This run uses the ASAP7 PDK with modified .lib files. The gates' delay, capacitance and power values were changed, so the results differ from those of the original ASAP7. The other PDK files (.lef, .gds, wire RC) are unchanged.

==> config.mk <==
export PLATFORM = asap7
export DESIGN_NAME = keypad_verify
export DESIGN_NICKNAME = d
export VERILOG_FILES = /design/src/rtl/door_lock_pkg.sv /design/src/rtl/dl_timer.sv /design/src/rtl/keypad_verify.sv
export SDC_FILE = /design/constraint.sdc
export NUM_CORES = 1
export LEC_CHECK = 0
export ABC_CLOCK_PERIOD_IN_PS = 403
export BC_NLDM_LIB_FILES = /design/modified/asap7sc7p5t_AO_RVT_FF_nldm_211120.lib /design/modified/asap7sc7p5t_INVBUF_RVT_FF_nldm_220122.lib /design/modified/asap7sc7p5t_OA_RVT_FF_nldm_211120.lib /design/modified/asap7sc7p5t_SIMPLE_RVT_FF_nldm_211120.lib /design/modified/asap7sc7p5t_SEQ_RVT_FF_nldm_220123.lib
export BUFFER_PORTS_ARGS = -buffer_cell BUFx2_ASAP7_75t_R
export CORE_MARGIN = 2
export CORE_UTILIZATION = 57
export CORNER = BC
export CTS_CLUSTER_DIAMETER = 25
export DETAILED_ROUTE_END_ITERATION = 6
export MAX_ROUTING_LAYER = M5
export PLACE_DENSITY_LB_ADDON = 0.3
export SETUP_SLACK_MARGIN = 30.0
export SLEW_MARGIN = 20
export SYNTH_ARGS = -nofsm -noshare
export SYNTH_HDL_FRONTEND = slang
export SYNTH_SLANG_ARGS = --single-unit
==> constraint.sdc <==
# times in ps, capacitances in fF
create_clock -name CLK -period 403 [get_ports CLK]
set_clock_uncertainty 15 [all_clocks]
set_input_delay 100.75 -clock CLK [delete_from_list [all_inputs] [get_ports CLK]]
set_output_delay 100.75 -clock CLK [all_outputs]
set_load 1 [all_outputs]
==> src/rtl/door_lock_pkg.sv <==
// Shared types and constants for the door-lock keypad front end.
package door_lock_pkg;

  localparam int unsigned BCD_W = 4;

  localparam logic [BCD_W-1:0] KEY_STAR = 4'hA;
  localparam logic [BCD_W-1:0] KEY_HASH = 4'hB;

  typedef enum logic [2:0] {
    IDLE    = 3'd0,
    ENTRY   = 3'd1,
    CHECK   = 3'd2,
    OPEN    = 3'd3,
    LOCKOUT = 3'd4
  } state_e;

  // True for key codes 0-9.
  function automatic logic is_digit(input logic [BCD_W-1:0] code);
    return code <= 4'd9;
  endfunction

endpackage

==> src/rtl/dl_timer.sv <==
// Loadable down-counter shared by the OPEN and LOCKOUT windows; stops at zero.
module dl_timer #(
  parameter int unsigned W = 4
) (
  input  logic         clk_i,
  input  logic         rst_n_i,
  input  logic         load_i,
  input  logic         dec_i,
  input  logic [W-1:0] load_val_i,
  output logic         zero_o
);

  logic [W-1:0] cnt_q;
  logic [W-1:0] cnt_d;

  // Load has priority; decrement never wraps below zero.
  always_comb begin
    cnt_d = cnt_q;
    if (load_i) begin
      cnt_d = load_val_i;
    end else if (dec_i && (cnt_q != '0)) begin
      cnt_d = cnt_q - W'(1);
    end
  end

  // Count register with synchronous active-low reset.
  always_ff @(posedge clk_i) begin
    if (!rst_n_i) begin
      cnt_q <= '0;
    end else begin
      cnt_q <= cnt_d;
    end
  end

  assign zero_o = (cnt_q == '0);

endmodule

==> src/rtl/keypad_verify.sv <==
// Keypad entry, code verification, open window and failed-attempt lockout.
module keypad_verify
  import door_lock_pkg::*;
#(
  parameter int unsigned DIGITS      = 4,
  parameter int unsigned MAX_FAIL    = 3,
  parameter int unsigned OPEN_CYCLES = 1000,
  parameter int unsigned LOCK_CYCLES = 5000
) (
  input  logic                    CLK,
  input  logic                    RESET_N,
  input  logic                    KEY_VALID,
  input  logic [3:0]              KEY_CODE,
  input  logic [BCD_W*DIGITS-1:0] PW,
  input  logic [BCD_W*DIGITS-1:0] PW_TEMP,
  input  logic                    PW_TEMP_VALID,
  output logic [BCD_W*DIGITS-1:0] DISPLAY,
  output logic                    CORRECT,
  output logic                    PW_TEMP_RESET,
  output logic                    ALARM,
  output logic [1:0]              FAIL_CNT
);

  localparam int unsigned DW   = BCD_W * DIGITS;
  localparam int unsigned CW   = $clog2(DIGITS + 1);
  localparam int unsigned FW   = 2;
  localparam int unsigned MAXC = (OPEN_CYCLES > LOCK_CYCLES) ? OPEN_CYCLES : LOCK_CYCLES;
  localparam int unsigned TW   = (MAXC > 1) ? $clog2(MAXC) : 1;

  localparam logic [TW-1:0] OPEN_LOAD = TW'(OPEN_CYCLES - 1);
  localparam logic [TW-1:0] LOCK_LOAD = TW'(LOCK_CYCLES - 1);

  state_e        state_q;
  logic [DW-1:0] display_q;
  logic [CW-1:0] count_q;
  logic [FW-1:0] fail_cnt_q;
  logic          submit_full_q;
  logic          correct_q;
  logic          tmp_rst_q;
  logic          alarm_q;

  logic          t_load;
  logic          t_dec;
  logic [TW-1:0] t_val;
  logic          t_zero;

  // Key decode; codes C-F never count as accepted keys.
  logic          key_ok;
  logic          key_dig;
  logic          key_star;
  logic          key_hash;
  logic          full;
  logic [DW-1:0] shifted;
  logic          pw_hit;
  logic          tmp_hit;
  logic          match;
  logic          miss_lock;

  assign key_ok    = KEY_VALID && (KEY_CODE <= KEY_HASH);
  assign key_dig   = KEY_VALID && is_digit(KEY_CODE);
  assign key_star  = KEY_VALID && (KEY_CODE == KEY_STAR);
  assign key_hash  = KEY_VALID && (KEY_CODE == KEY_HASH);
  assign full      = (count_q == CW'(DIGITS));
  assign shifted   = {display_q[DW-BCD_W-1:0], KEY_CODE};
  assign pw_hit    = submit_full_q && (display_q == PW);
  assign tmp_hit   = submit_full_q && PW_TEMP_VALID && (display_q == PW_TEMP);
  assign match     = pw_hit || tmp_hit;
  assign miss_lock = ((fail_cnt_q + FW'(1)) == FW'(MAX_FAIL));

  // Timer control: load on entering OPEN/LOCKOUT or on a key while open.
  always_comb begin
    t_load = 1'b0;
    t_dec  = 1'b0;
    t_val  = OPEN_LOAD;
    case (state_q)
      CHECK: begin
        if (match) begin
          t_load = 1'b1;
        end else if (miss_lock) begin
          t_load = 1'b1;
          t_val  = LOCK_LOAD;
        end
      end
      OPEN: begin
        if (key_ok) t_load = 1'b1;
        else        t_dec  = 1'b1;
      end
      LOCKOUT: t_dec = 1'b1;
      default: ;
    endcase
  end

  dl_timer #(.W(TW)) u_timer (
    .clk_i      (CLK),
    .rst_n_i    (RESET_N),
    .load_i     (t_load),
    .dec_i      (t_dec),
    .load_val_i (t_val),
    .zero_o     (t_zero)
  );

  // Main sequencer with registered outputs.
  always_ff @(posedge CLK) begin
    if (!RESET_N) begin
      state_q       <= IDLE;
      display_q     <= '0;
      count_q       <= '0;
      fail_cnt_q    <= '0;
      submit_full_q <= 1'b0;
      correct_q     <= 1'b0;
      tmp_rst_q     <= 1'b0;
      alarm_q       <= 1'b0;
    end else begin
      tmp_rst_q <= 1'b0;
      case (state_q)
        IDLE: begin
          if (key_dig) begin
            display_q <= DW'(KEY_CODE);
            count_q   <= CW'(1);
            state_q   <= ENTRY;
          end
        end
        ENTRY: begin
          if (key_dig) begin
            if (!full) begin
              display_q <= shifted;
              count_q   <= count_q + CW'(1);
            end
          end else if (key_star) begin
            display_q <= '0;
            count_q   <= '0;
            state_q   <= IDLE;
          end else if (key_hash) begin
            submit_full_q <= full;
            // Temp-code consume pulse lines up with the CHECK cycle; PW wins a tie.
            tmp_rst_q     <= full && PW_TEMP_VALID && (display_q == PW_TEMP) &&
                             (display_q != PW);
            state_q       <= CHECK;
          end
        end
        CHECK: begin
          display_q <= '0;
          count_q   <= '0;
          if (match) begin
            fail_cnt_q <= '0;
            correct_q  <= 1'b1;
            state_q    <= OPEN;
          end else begin
            fail_cnt_q <= fail_cnt_q + FW'(1);
            if (miss_lock) begin
              alarm_q <= 1'b1;
              state_q <= LOCKOUT;
            end else begin
              state_q <= IDLE;
            end
          end
        end
        OPEN: begin
          if (key_dig && !full) begin
            display_q <= shifted;
            count_q   <= count_q + CW'(1);
          end
          if (!key_ok && t_zero) begin
            display_q <= '0;
            count_q   <= '0;
            correct_q <= 1'b0;
            state_q   <= IDLE;
          end
        end
        LOCKOUT: begin
          if (t_zero) begin
            fail_cnt_q <= '0;
            alarm_q    <= 1'b0;
            state_q    <= IDLE;
          end
        end
        default: state_q <= IDLE;
      endcase
    end
  end

  assign DISPLAY       = display_q;
  assign CORRECT       = correct_q;
  assign PW_TEMP_RESET = tmp_rst_q;
  assign ALARM         = alarm_q;
  assign FAIL_CNT      = fail_cnt_q;

endmodule

==> asap7_excerpts/config.mk <==
# Excerpt of asap7/config.mk
# A value set with ?= is a default, which the design's own settings replace.
export DONT_USE_CELLS          = *x1p*_ASAP7* *xp*_ASAP7*
export DONT_USE_CELLS          += SDF* ICG*
export IO_PLACER_H             ?= M4
export IO_PLACER_V             ?= M5
export MIN_ROUTING_LAYER       ?= M2
export MIN_CLK_ROUTING_LAYER   ?= M4
export MAX_ROUTING_LAYER       ?= M7
==> asap7_excerpts/tech.lef <==
# Excerpt of asap7/lef/asap7_tech_1x_201209.lef
LAYER M1
  TYPE ROUTING ;
  DIRECTION VERTICAL ;
  PITCH 0.036 ;
  WIDTH 0.018 ;
END M1
LAYER M2
  TYPE ROUTING ;
  DIRECTION HORIZONTAL ;
  WIDTH 0.018 ;
  PITCH 0.045 0.036 ;
END M2
LAYER M3
  TYPE ROUTING ;
  DIRECTION VERTICAL ;
  PITCH 0.036 ;
  WIDTH 0.018 ;
END M3
LAYER M4
  TYPE ROUTING ;
  DIRECTION HORIZONTAL ;
  PITCH 0.048 ;
  WIDTH 0.024 ;
END M4
LAYER M5
  TYPE ROUTING ;
  DIRECTION VERTICAL ;
  PITCH 0.048 ;
  WIDTH 0.024 ;
END M5
LAYER M6
  TYPE ROUTING ;
  DIRECTION HORIZONTAL ;
  PITCH 0.064 ;
  WIDTH 0.032 ;
END M6
LAYER M7
  TYPE ROUTING ;
  DIRECTION VERTICAL ;
  PITCH 0.064 ;
  WIDTH 0.032 ;
  TYPE ROUTING ;
  DIRECTION VERTICAL ;
END M7
# Excerpt of asap7/lef/asap7sc7p5t_28_R_1x_220121a.lef
SITE asap7sc7p5t
  CLASS CORE ;
  SIZE 0.054 BY 0.270 ;
END asap7sc7p5t
==> asap7_excerpts/setRC.tcl <==
# Excerpt of asap7/setRC.tcl
# Resistance in kohm and capacitance in fF, per um of wire. Final timing uses extracted values instead.
set_layer_rc -layer M2 -resistance 4.62311E-02 -capacitance 1.84542E-01
set_layer_rc -layer M3 -resistance 3.63251E-02 -capacitance 1.53955E-01
set_layer_rc -layer M4 -resistance 2.03083E-02 -capacitance 1.89434E-01
set_layer_rc -layer M5 -resistance 1.93005E-02 -capacitance 1.71593E-01
set_layer_rc -layer M6 -resistance 1.18619E-02 -capacitance 1.76146E-01
set_layer_rc -layer M7 -resistance 1.25311E-02 -capacitance 1.47030E-01
set_wire_rc -signal -resistance 3.23151E-02 -capacitance 1.73323E-01
set_wire_rc -clock -resistance 5.13971E-02 -capacitance 1.44549E-01
==> asap7_excerpts/modified/cells.lib <==
/* Modified .lib (not the original ASAP7 values) */
/* An excerpt, not the whole library; the values are the modified ones that the flow read. Cells:
   for some kinds of gate, the type with the most total area after synthesis of run 1. It also
   covers part of the worst setup path after synthesis of run 1. Delay tables are given for some
   arcs of that path, cut to the rows and columns near its slews and loads. Of an arc's conditions,
   only those that set its delay on the path are kept. The other tables are samples, cut to their
   first index points. Units and nominal conditions, the same in each file, are given once. Other
   cells, attributes and tables are omitted. */
/* /design/modified/asap7sc7p5t_AO_RVT_FF_nldm_211120.lib (modified) */
library (asap7sc7p5t_AO_RVT_FF_nldm_211120) {
  delay_model : table_lookup;
  capacitive_load_unit (1,ff);
  leakage_power_unit : "1pW";
  time_unit : "1ps";
  voltage_unit : "1V";
  input_threshold_pct_fall : 50;
  input_threshold_pct_rise : 50;
  nom_voltage : 0.77;
  output_threshold_pct_fall : 50;
  output_threshold_pct_rise : 50;
  slew_lower_threshold_pct_fall : 10;
  slew_lower_threshold_pct_rise : 10;
  slew_upper_threshold_pct_fall : 90;
  slew_upper_threshold_pct_rise : 90;
  lu_table_template (delay_template_7x7_x1) {
    variable_1 : input_net_transition;
    variable_2 : total_output_net_capacitance;
  }
  cell (AO31x2_ASAP7_75t_R) {
    area : 0.23328;
    leakage_power () {
      value : 133.229;
    }
    pin (Y) {
      direction : output;
      function : "(A1 * A2 * A3) + (B)";
      timing () {
        related_pin : "A1";
        timing_sense : positive_unate;
        timing_type : combinational;
        cell_rise (delay_template_7x7_x1) {
          index_1 ("5, 10, 20");
          index_2 ("1.44, 2.88");
          values ( \
            "16.44, 19.1715", \
            "17.9347, 20.6667", \
            "20.5898, 23.3242" \
          );
        }
      }
    }
    pin (A1) {
      direction : input;
      capacitance : 1.07585;
    }
    pin (A2) {
      direction : input;
      capacitance : 1.00717;
    }
    pin (A3) {
      direction : input;
      capacitance : 0.998412;
    }
    pin (B) {
      direction : input;
      capacitance : 0.866495;
    }
  }
}
/* /design/modified/asap7sc7p5t_INVBUF_RVT_FF_nldm_220122.lib (modified) */
library (asap7sc7p5t_INVBUF_RVT_FF_nldm_211120) {
  lu_table_template (delay_template_7x7_x1) {
    variable_1 : input_net_transition;
    variable_2 : total_output_net_capacitance;
  }
  cell (BUFx2_ASAP7_75t_R) {
    area : 0.0729;
    leakage_power () {
      value : 64.3642;
    }
    pin (Y) {
      direction : output;
      function : "A";
    }
    pin (A) {
      direction : input;
      capacitance : 0.536649;
    }
  }
  cell (BUFx3_ASAP7_75t_R) {
    area : 0.08748;
    pin (Y) {
      direction : output;
      function : "A";
      timing () {
        related_pin : "A";
        timing_sense : positive_unate;
        timing_type : combinational;
        cell_fall (delay_template_7x7_x1) {
          index_1 ("10, 20, 40");
          index_2 ("5.76, 11.52");
          values ( \
            "20.6459, 26.1174", \
            "24.1634, 29.6496", \
            "29.6726, 35.2667" \
          );
        }
      }
    }
    pin (A) {
      direction : input;
      capacitance : 0.644967;
    }
  }
  cell (INVx1_ASAP7_75t_R) {
    area : 0.04374;
    leakage_power () {
      value : 38.161;
    }
    pin (Y) {
      direction : output;
      function : "!A";
      timing () {
        related_pin : "A";
        timing_sense : negative_unate;
        timing_type : combinational;
        cell_rise (delay_template_7x7_x1) {
          index_1 ("5, 10, 20");
          index_2 ("0.72, 1.44, 2.88");
          values ( \
            "6.17767, 8.52665, 13.1263", \
            "7.93568, 10.5269, 15.1058", \
            "10.4236, 13.8655, 19.2892" \
          );
        }
      }
    }
    pin (A) {
      direction : input;
      capacitance : 0.690553;
    }
  }
}
/* /design/modified/asap7sc7p5t_OA_RVT_FF_nldm_211120.lib (modified) */
library (asap7sc7p5t_OA_RVT_FF_nldm_211120) {
  lu_table_template (delay_template_7x7_x1) {
    variable_1 : input_net_transition;
    variable_2 : total_output_net_capacitance;
  }
  cell (OA211x2_ASAP7_75t_R) {
    area : 0.11664;
    pin (Y) {
      direction : output;
      function : "(A1 * B * C) + (A2 * B * C)";
      timing () {
        related_pin : "C";
        timing_sense : positive_unate;
        timing_type : combinational;
        when : "(A1 * A2 * B)";
        cell_fall (delay_template_7x7_x1) {
          index_1 ("10, 20");
          index_2 ("1.44, 2.88, 5.76");
          values ( \
            "32.1111, 35.3789, 40.5614", \
            "35.7855, 39.0588, 44.2243" \
          );
        }
      }
    }
    pin (A1) {
      direction : input;
      capacitance : 0.584459;
    }
    pin (A2) {
      direction : input;
      capacitance : 0.616053;
    }
    pin (B) {
      direction : input;
      capacitance : 0.471978;
    }
    pin (C) {
      direction : input;
      capacitance : 0.483042;
    }
  }
  cell (OA21x2_ASAP7_75t_R) {
    area : 0.10206;
    leakage_power () {
      value : 94.7144;
    }
    pin (Y) {
      direction : output;
      function : "(A1 * B) + (A2 * B)";
    }
    pin (A1) {
      direction : input;
      capacitance : 0.667826;
    }
    pin (A2) {
      direction : input;
      capacitance : 0.700369;
    }
    pin (B) {
      direction : input;
      capacitance : 0.687227;
    }
  }
}
/* /design/modified/asap7sc7p5t_SIMPLE_RVT_FF_nldm_211120.lib (modified) */
library (asap7sc7p5t_SIMPLE_RVT_FF_nldm_250407) {
  lu_table_template (delay_template_7x7) {
    variable_1 : input_net_transition;
    variable_2 : total_output_net_capacitance;
  }
  power_lut_template (power_template_7x7) {
    variable_1 : input_transition_time;
    variable_2 : total_output_net_capacitance;
  }
  cell (AND2x2_ASAP7_75t_R) {
    area : 0.08748;
    pin (Y) {
      direction : output;
      function : "(A * B)";
      timing () {
        related_pin : "A";
        timing_sense : positive_unate;
        timing_type : combinational;
        cell_fall (delay_template_7x7) {
          index_1 ("5, 10, 20");
          index_2 ("1.44, 2.88");
          values ( \
            "17.0072, 19.6019", \
            "18.9633, 21.558", \
            "22.7881, 25.3841" \
          );
        }
      }
    }
    pin (A) {
      direction : input;
      capacitance : 0.718219;
    }
    pin (B) {
      direction : input;
      capacitance : 0.732804;
    }
  }
  cell (AND3x1_ASAP7_75t_R) {
    area : 0.08748;
    cell_leakage_power : 42.5583;
    leakage_power () {
      value : 42.5583;
    }
    pin (Y) {
      direction : output;
      function : "(A * B * C)";
      internal_power () {
        related_pin : "C";
        rise_power (power_template_7x7) {
          index_1 ("5, 10");
          index_2 ("0.72, 1.44");
          values ( \
            "0.286079, 0.293848", \
            "0.277643, 0.285328" \
          );
        }
      }
    }
    pin (A) {
      direction : input;
      capacitance : 0.829719;
    }
    pin (B) {
      direction : input;
      capacitance : 0.777808;
    }
    pin (C) {
      direction : input;
      capacitance : 0.81968;
    }
  }
  cell (NAND2x1_ASAP7_75t_R) {
    area : 0.08748;
    cell_leakage_power : 46.0044;
    leakage_power () {
      value : 46.0044;
    }
    pin (Y) {
      direction : output;
      function : "(!A) + (!B)";
      timing () {
        related_pin : "A";
        timing_sense : negative_unate;
        timing_type : combinational;
        cell_rise (delay_template_7x7) {
          index_1 ("5, 10");
          index_2 ("0.72, 1.44");
          values ( \
            "10.3141, 12.9771", \
            "12.494, 15.1729" \
          );
        }
      }
    }
    pin (A) {
      direction : input;
      capacitance : 1.26241;
    }
    pin (B) {
      direction : input;
      capacitance : 1.26424;
    }
  }
  cell (NOR2x1_ASAP7_75t_R) {
    area : 0.08748;
    cell_leakage_power : 47.7078;
    leakage_power () {
      value : 47.7078;
    }
    pin (Y) {
      direction : output;
      function : "(!A * !B)";
      timing () {
        related_pin : "A";
        timing_sense : negative_unate;
        timing_type : combinational;
        cell_rise (delay_template_7x7) {
          index_1 ("5, 10, 20");
          index_2 ("0.72, 1.44");
          values ( \
            "4.94239, 6.31843", \
            "5.83015, 7.25011", \
            "6.97387, 8.66686" \
          );
        }
      }
    }
    pin (A) {
      direction : input;
      capacitance : 1.1657;
    }
    pin (B) {
      direction : input;
      capacitance : 1.18148;
    }
  }
  cell (OR2x2_ASAP7_75t_R) {
    area : 0.08748;
    cell_leakage_power : 72.6233;
    leakage_power () {
      value : 72.6233;
    }
    pin (Y) {
      direction : output;
      function : "(A) + (B)";
    }
    pin (A) {
      direction : input;
      capacitance : 0.757837;
    }
    pin (B) {
      direction : input;
      capacitance : 0.755095;
    }
  }
  cell (OR5x1_ASAP7_75t_R) {
    area : 0.11664;
    pin (Y) {
      direction : output;
      function : "(A) + (B) + (C) + (D) + (E)";
      timing () {
        related_pin : "A";
        timing_sense : positive_unate;
        timing_type : combinational;
        cell_fall (delay_template_7x7) {
          index_1 ("10, 20");
          index_2 ("0.72, 1.44, 2.88, 5.76");
          values ( \
            "26.853, 30.1621, 35.5188, 44.364", \
            "29.4631, 32.7714, 38.1167, 46.9578" \
          );
        }
      }
    }
    pin (A) {
      direction : input;
      capacitance : 0.748889;
    }
    pin (B) {
      direction : input;
      capacitance : 0.689671;
    }
    pin (C) {
      direction : input;
      capacitance : 0.687026;
    }
    pin (D) {
      direction : input;
      capacitance : 0.687562;
    }
    pin (E) {
      direction : input;
      capacitance : 0.741377;
    }
  }
  cell (XNOR2x2_ASAP7_75t_R) {
    area : 0.16038;
    cell_leakage_power : 114.23;
    leakage_power () {
      value : 114.23;
    }
    pin (Y) {
      direction : output;
      function : "(A * B) + (!A * !B)";
      timing () {
        related_pin : "B";
        timing_sense : negative_unate;
        timing_type : combinational;
        when : "!A";
        cell_fall (delay_template_7x7) {
          index_1 ("5, 10, 20");
          index_2 ("1.44, 2.88");
          values ( \
            "31.928, 35.3011", \
            "33.4881, 36.8546", \
            "35.9715, 39.3397" \
          );
        }
      }
      internal_power () {
        related_pin : "B";
        rise_power (power_template_7x7) {
          index_1 ("5, 10");
          index_2 ("1.44, 2.88, 5.76");
          values ( \
            "1.56314, 1.58781, 1.60874", \
            "1.5482, 1.5714, 1.59361" \
          );
        }
      }
    }
    pin (A) {
      direction : input;
      capacitance : 1.41773;
    }
    pin (B) {
      direction : input;
      capacitance : 1.32879;
    }
  }
}
/* /design/modified/asap7sc7p5t_SEQ_RVT_FF_nldm_220123.lib (modified) */
library (asap7sc7p5t_SEQ_RVT_FF_nldm_220123) {
  lu_table_template (delay_template_7x7) {
    variable_1 : input_net_transition;
    variable_2 : total_output_net_capacitance;
  }
  power_lut_template (passive_power_template_7x1) {
    variable_1 : input_transition_time;
  }
  cell (DFFHQNx1_ASAP7_75t_R) {
    area : 0.2916;
    leakage_power () {
      value : 158.233;
    }
    pin (QN) {
      direction : output;
      function : "IQN";
      timing () {
        related_pin : "CLK";
        timing_sense : non_unate;
        timing_type : rising_edge;
        cell_rise (delay_template_7x7) {
          index_1 ("5, 10, 20");
          index_2 ("0.72, 1.44");
          values ( \
            "25.3162, 27.8147", \
            "26.4959, 28.9645", \
            "28.4188, 30.9188" \
          );
        }
      }
    }
    pin (CLK) {
      direction : input;
      capacitance : 0.673393;
      internal_power () {
        when : "(!D * !QN)";
        fall_power (passive_power_template_7x1) {
          index_1 ("5, 10, 20");
          values ( \
            "0.70074, 0.695084, 0.69005" \
          );
        }
      }
    }
    pin (D) {
      direction : input;
      capacitance : 0.801542;
    }
    ff (IQN,IQNN) {
      clocked_on : "CLK";
      next_state : "!D";
    }
  }
}
Results with the modified .lib:
---- The excerpt's cells in the synthesized netlist of run 1 ----
cells by type
  library cell                   count  area (sq um)
  DFFHQNx1                       41     11.956
  XNOR2x2                        32     5.132
  AND3x1                         33     2.887
  OA21x2                         28     2.858
  NOR2x1                         21     1.837
  INVx1                          36     1.575
  AND2x2                         13     1.137
  OA211x2                        9      1.050
  BUFx2                          14     1.021
  AO31x2                         4      0.933
  NAND2x1                        8      0.700
  OR2x2                          6      0.525
  OR5x1                          3      0.350
  BUFx3                          3      0.262
  types not in the excerpt (23)  71     9.156
  total                          322    41.378

---- Worst setup path after synthesis of run 1, arc by arc ----
OpenSTA, ideal clock, no wires.
start of the path
  kind .................................... input-to-reg
  arrival at the input port ............... 100.8 ps
arcs
  library cell  arc      edge in and out  slew at the input (ps)  fanout  load capacitance (fF)  arc delay (ps)
  XNOR2x2       B to Y   rise to fall     0.0                     1       0.83                   28.9
  OR4x1         D to Y   fall to fall     9.5                     1       0.75                   27.3
  OR5x1         A to Y   fall to fall     10.5                    3       2.06                   32.6
  OA33x2        A3 to Y  fall to fall     19.2                    1       0.64                   33.9
  BUFx3         A to Y   fall to fall     11.1                    8       7.99                   23.1
  AND2x2        A to Y   fall to fall     18.6                    4       2.48                   24.1
  OA211x2       C to Y   fall to fall     12.1                    1       0.80                   31.4
end of the path
  arrival time ............................ 302.2 ps
  required time ........................... 379.7 ps
  slack ................................... 77.4 ps

Results with the modified .lib:
==> results of run 1 <==
## layout by cell type, fill, tap and decap left out, drive strengths merged
cell     n
AND2    13
AND3    33
AND4    12
AND5     7
AO21     4
AO221    1
AO31     4
AO32     4
AOI21    6
AOI211   4
AOI22    1
AOI221   1
BUF     68
DFFHQN  41
INV     38
NAND2    9
NAND3    1
NOR2    21
NOR3     2
OA21    28
OA211    9
OA22     1
OA221    1
OA31     1
OA33     2
OAI21    2
OR2      6
OR3      6
OR4      5
OR5      3
XNOR2   32
XOR2     8
## worst max-delay path: cells and delay by family (launching register included)
family                 cells  cell delay [ps]
AOI/OAI and AO/OA          3               88
DFF                        1               43
buffers and inverters      1               32
and+or+nand+nor            3              118
## through the flow
| step | area, um^2 | power (W) | std cells |
|---|---|---|---|
| 6_report | 46.9 | 0.000455 | 434 |
| 5_1_grt | 46.9 | 0.000467 | 434 |
| 4_1_cts | 46.9 | 0.000454 | 434 |
| 3_5_place_dp | 46.4 | 0.000386 | 427 |
| 3_3_place_gp | 46.4 | 0.000384 | 427 |
| 2_1_floorplan | 41.4 | 0.000361 | 322 |
## sequential cells by signal, summed over array words and instances, names as in the netlist
signal	count
DISPLAY	16
u_timer.cnt_q	13
count_q	3
state_q	3
FAIL_CNT	2
ALARM	1
CORRECT	1
PW_TEMP_RESET	1
submit_full_q	1
## worst max path at each step
stage                      from           endpoint  slack, ps  cells past startpoint
2_1_floorplan            PW[15]  u_timer.cnt_q[10]         77                      7
3_3_place_gp             PW[15]   u_timer.cnt_q[2]         53                      7
3_5_place_dp             PW[15]   u_timer.cnt_q[0]         51                      7
4_1_cts        u_timer.cnt_q[0]        DISPLAY[11]         98                      7
5_1_grt        u_timer.cnt_q[2]        DISPLAY[15]         86                      7
6_report       u_timer.cnt_q[0]         DISPLAY[4]         90                      7
## logic make-up after synthesis
| logic type | after synthesis | synth area share, % |
|---|---|---|
| XOR/XNOR | 40 | 15.5 |
| AND/OR/NAND/NOR | 118 | 27.4 |
| AO/OA/AOI/OAI | 69 | 21.0 |
| flip-flops | 41 | 28.9 |
| buffers and inverters | 54 | 7.26 |
## layer usage
| layer | vias up | track usage, % | wire [um] |
|---|---|---|---|
| M1 | 1229 | - | - |
| M2 | 1617 | 14.7 | 346 |
| M3 | 154 | 13.4 | 414 |
| M4 | 40 | 1.99 | 73 |
| M5 | 0 | 2.68 | 49 |
| M6 | 0 | - | 0 |
| M7 | - | - | 0 |
## cell type report
| cell class | instances | area share, % |
|---|---|---|
| inverters | 36 | 3.36 |
| flip-flops and latches | 41 | 25.5 |
| repair buffers | 63 | 10.0 |
| multi-input cells | 227 | 56.4 |
| clock buffers | 5 | 0.778 |
| well taps | 60 | 3.73 |
| clock inverters | 2 | 0.218 |
## report_power, final
group | switching (W) | internal [W]
Clock | 0.0000583 | 0.0000138
Sequential | 0.0000207 | 0.000168
Combinational | 0.000113 | 0.0000810
==> results.md, run 1 <==
* Antenna diodes at 0
* First-pass GRT wire length at 1370 um
* Most numerous cell in the Yosys netlist: DFFHQNx1
* Number of global-route vias before repair at 2869
* GRT Util Overall at 8.78%
* DIE WIDTH at 12.5 um
* Leakage at 25.9 nW
* Die Area at 157 um^2
* Clk Latency, worst-skew pair at 48 ps
* Tmin final at 313 ps
* Synthesized instance count at 322
* Synth Register Bits at 41
* Setup Crit Path Kind: reg -> reg
* CTS tree: built
* Avg Cell Area, Syn at 0.129 um^2
* Hold WC Path Type: reg -> reg
* Detail Placement HPWL at 703 um
* GP Congestion at 0.632
* Worst setup SP type: register
* CTS root buf: BUFx2
* Multi-input gate area at 26.4 um^2
* Io pins at 61
* Cell taking the most area after synthesis: DFFHQNx1
* Num CTS Buffers at 5
* Worst Path Max Fanout at 20
* Max-Cap Viols at 0
* Setup Buffers After CTS at 0
* Reg clk slew, reported paths at 36 ps
* Fin Setup TNS at 0 ps
* P&R area growth vs syn at 13.2%
* Worst-Margin Slew at 67.8 ps
* Final-stage net count at 414
* Register area at 12.0 um^2
* Status: completed
* DRC viols at 0
* Worst R2R Setup Slack at 90 ps
* Post-synthesis sequential area ratio at 28.9%
* Area share of the largest cell type after synthesis at 28.9%
* CP endpoint kind: register
* HP Start: ALARM
* Number of port buffers at 60
* CTS resizes at 0
* Fillers at 379
* Min Hold Slack at 22.6 ps
* Async set-reset flop share out of synthesis at 0%
* Critical Path RT at 428 ps
* CTS max path bufs at 2
* Vias at 3040
* Share of cells above drive strength 1 at 47.3%
* Synthesized area at 41.4 um^2
* Synth Net Count at 362
* Setup WS pre-CTS at 50.5 ps
* Ys flop type: DFFHQNx1
* H-tree Lvls at 2
* Ys Warns at 1
* PD cells at 9710 nW/um^2
* Slew Limit Fails at 0
* Sink Count at 41
* Fin. Hold Viols at 0
* Worst hold path depth at 1
* R2R depth at 7
* Post-Route WL at 884 um
* CP peak stage delay at 48 ps
* Starting DRT DRC Count at 72
* Post-layout util at 68.7%
* Aggregate global routing overflow at 0
* R2R Path End: DISPLAY[4]
* Hold buffer count at cts at 0
* Setup repair after global routing missed its margin: no
* Worst vdd ir at 2.71 mV
* Fmax at 3200 MHz
* Rows at 30
* Synth top area cells: DFFHQNx1 (29%), XNOR2x2 (12%), AND3x1 (7.0%)
* Slew headroom at 78.8%
* WHS Endpoint: ALARM
* Cell variety after synth at 37
* Final worst slack at 90.3 ps
* Period Utilization, post-route at 77.6%
* Drt pass-1 iters at 4
* Drt via density at 7.00
* Post-route ant nets at 0
* Initial core utilization at 60.6%
* Wirelength per Cell at 2.04 um
* CORE AREA at 68.2 um^2
* Post-synth top cells: DFFHQNx1 (41), INVx1 (36), AND3x1 (33)
* Slowest-stage cell, CP: AND4x2
* Vert. Die Dim at 12.5 um
* Largest net degree at the start of global routing at 28
* Critical path, cell by cell: AND5x2 -> AND4x2 -> AO221x1 -> OA211x2 -> BUFx6f -> AND3x1 -> OA21x2
* R2r startpoint: u_timer.cnt_q[0]
* Final setup viols at 0
* CP Data Arrival Time at 338 ps
No activity file was read; power rests on OpenSTA's default activity.
==> inputs of run 2 (changes only) <==
--- a/config.mk
+++ b/config.mk
@@ -5,11 +5,11 @@
 export SDC_FILE = /design/constraint.sdc
 export NUM_CORES = 1
 export LEC_CHECK = 0
-export ABC_CLOCK_PERIOD_IN_PS = 403
+export ABC_CLOCK_PERIOD_IN_PS = 260
 export BC_NLDM_LIB_FILES = /design/modified/asap7sc7p5t_AO_RVT_FF_nldm_211120.lib /design/modified/asap7sc7p5t_INVBUF_RVT_FF_nldm_220122.lib /design/modified/asap7sc7p5t_OA_RVT_FF_nldm_211120.lib /design/modified/asap7sc7p5t_SIMPLE_RVT_FF_nldm_211120.lib /design/modified/asap7sc7p5t_SEQ_RVT_FF_nldm_220123.lib
 export BUFFER_PORTS_ARGS = -buffer_cell BUFx2_ASAP7_75t_R
 export CORE_MARGIN = 2
-export CORE_UTILIZATION = 57
+export CORE_UTILIZATION = 51
 export CORNER = BC
 export CTS_CLUSTER_DIAMETER = 25
 export DETAILED_ROUTE_END_ITERATION = 6
==> constraint.sdc (replaced) <==
# times in ps, capacitances in fF
create_clock -name CLK -period 260 [get_ports CLK]
set_clock_uncertainty 15 [all_clocks]
set_input_delay 65 -clock CLK [delete_from_list [all_inputs] [get_ports CLK]]
set_output_delay 65 -clock CLK [all_outputs]
set_load 1 [all_outputs]
Results with the modified .lib:
==> run 2 against run 1 <==
The run now ends with negative setup slack unresolved; critical endpoint is now FAIL_CNT[1]; die area rose by 7.9%; first-iteration DRC count rose by 17%; sequential power rose by 49%; largest cell class unchanged.
==> results.md, run 2 (synthesis gave the netlist of run 1 again) <==
* Final worst slack at -12.1 ps (-102 ps)
* Critical Path RT at 293 ps (-135 ps)
* Post-layout util at 74.9% (+6.2 points)
* Drt via density at 6.58 (-6.0%)
* Io pins at 61 (unchanged)
* Final-stage net count at 517 (+25%)
* GP Congestion at 0.600 (-5.1%)
* Setup Crit Path Kind: reg -> reg
* Cell count after placement at 501 (+17%)
* Worst hold path depth at 1 (unchanged)
* Slew headroom at 80.8% (+2.0 points)
* Register area at 12.0 um^2 (+0.37%)
* Sink Count at 41 (unchanged)
* HP Start: ALARM
* Wirelength per Cell at 1.91 um (-6.2%)
* Leakage at 36.7 nW (+42%)
* Worst R2R Setup Slack at -12 ps (-102 ps)
* Dpl cell area at 53.2 um^2 (+15%)
* WHS Endpoint: ALARM
* Final setup viols at 15 (+15)
* Fmax at 3680 MHz (+15%)
* Tmin final at 272 ps (-40.6 ps)
* Largest net degree at the start of global routing at 31 (+11%)
* Clk Latency, worst-skew pair at 49 ps (about the same)
* Post-route ant nets at 0 (unchanged)
* Die Area at 169 um^2 (+7.9%)
* DRC viols at 0 (unchanged)
* Buffers and inverters on the worst path at 1 (unchanged)
* Initial core utilization at 53.8% (-6.9 points)
* CP peak stage delay at 43 ps (-5 ps)
* Worst setup SP type: register
* R2R depth at 7 (unchanged)
* Number of global-route vias before repair at 3332 (+16%)
* PD cells at 14200 nW/um^2 (+47%)
* Post-Route WL at 1030 um (+17%)
* Worst-Margin Slew at 61.4 ps (-6.48 ps)
* Final Non-Filler Cells at 541 (+25%)
* Aggregate global routing overflow at 0 (unchanged)
* R2r startpoint: DISPLAY[2]
* CP Data Arrival Time at 305 ps (-33 ps)
* Rows at 32 (+6.7%)
* Worst Path Max Fanout at 5 (-75%)
* Most common cell after layout, fill and taps aside: BUFx3
* Worst vdd ir at 4.08 mV (+51%)
* Max-Cap Viols at 0 (unchanged)
* Fin. Hold Viols at 0 (unchanged)
* Slowest-stage cell, CP: OA33x2
* CP endpoint kind: register
* Final Cell Area at 57.7 um^2 (+23%)
* Hold WC Path Type: reg -> reg
* Share of cells above drive strength 1 at 61.6% (+14 points)
* Status: finished with violations
* Largest delay share family, worst path: compound AO/OA/AOI/OAI gates
* H-tree Lvls at 2 (unchanged)
* P&R area growth vs syn at 39.4%
* Num CTS Buffers at 5 (unchanged)
* Max reg flops at 16 (unchanged)
* CTS max path bufs at 2 (unchanged)
* Violated checks: negative setup slack
* Period Utilization, post-route at 105% (+27 points)
* Starting DRT DRC Count at 84 (+17%)
* Slew Limit Fails at 0 (unchanged)
* Setup repair after global routing missed its margin: yes
* CORE AREA at 77.0 um^2 (+13%)
* CTS tree: built
* Power Total at 0.000822 W (+81%)
* R2R Path End: FAIL_CNT[1]
* First-pass GRT wire length at 1590 um (+17%)
* Reg clk slew, reported paths at 39 ps (+2 ps)
* DIE WIDTH at 13.0 um (+3.9%)
* Drt pass-1 iters at 4 (unchanged)
* Fillers at 344 (-9.2%)
* Vias at 3561 (+17%)
* Critical path, cell by cell: XNOR2x2 -> OR4x1 -> OR5x1 -> BUFx3 -> OA33x2 -> OA211x2 -> OA21x2
* Multi-input gate area at 26.9 um^2 (+1.9%)
* Crit. path cell count at 7 (unchanged)
* CTS root buf: BUFx2
* Detail Placement HPWL at 795 um (+13%)
* GRT Util Overall at 9.42% (+0.65 points)
* Vert. Die Dim at 13.0 um (+3.9%)
* Most frequent cells in the layout: BUFx3 (89), BUFx2 (63), DFFHQNx1 (38), AND3x1 (33), XNOR2x2 (32)
* Number of port buffers at 60 (unchanged)
* Antenna diodes at 0 (unchanged)
-- run 2: cell count changes in the layout (fill, tap and decap cells not counted), sizes merged --
cell   change
BUF      +102
NAND2      +1
-- run 2: cell type report --
cell class	count	share of cell area (%)
clock buffers	5	0.632
clock inverters	2	0.278
inverters	36	2.98
multi-input cells	228	46.7
flip-flops and latches	41	20.8
well taps	64	3.24
repair buffers	165	25.4
-- run 2: worst max-delay path by stage --
stage | start | endpoint | slack [ps]
floorplan | PW[11] | u_timer.cnt_q[1] | -24
global placement | PW[12] | u_timer.cnt_q[1] | -47
detailed placement | PW[15] | u_timer.cnt_q[2] | -49
CTS | DISPLAY[7] | u_timer.cnt_q[12] | -8
global route | DISPLAY[2] | FAIL_CNT[1] | -16
finish | DISPLAY[2] | FAIL_CNT[1] | -12
-- run 2: repair_timing --
action | in CTS | in global routing
endpoints found under the setup margin | 40 | 43
resized for setup | 21 | 11
hold buffers | 0 | 0
setup buffers | 17 | 13
cloned | 3 | 0
pin swaps | 27 | 25
-- run 2: layer usage --
layer | wire length [um] | global-route usage [%] | vias up | part of all wire [%]
M1 | - | - | 1436 | -
M3 | 503 | 15.2 | 200 | 49
M7 | 0 | - | - | 0
M5 | 44 | 2.32 | 0 | 4.3
M2 | 394 | 15.5 | 1890 | 38
M4 | 91 | 1.95 | 35 | 8.8
M6 | 0 | - | 0 | 0
-- run 2: report_power, final --
group,internal [W],switching (W),leakage [nW]
Sequential,0.000261,0.0000204,7.22
Combinational,0.000202,0.000219,29.2
Clock,0.0000240,0.0000963,0.294
Total,0.000487,0.000335,36.7
-- run 2: through the flow --
step                      hold WS [ps]  TNS (ps)  worst slack [ps]
after global placement            21.8     -1166             -47.0
after detailed placement          20.9     -1196             -48.6
final                             22.4     -96.3             -12.1
after global routing              25.2      -157             -15.7
after CTS                         23.0     -41.3             -7.60
after floorplan                   19.1      -327             -24.3
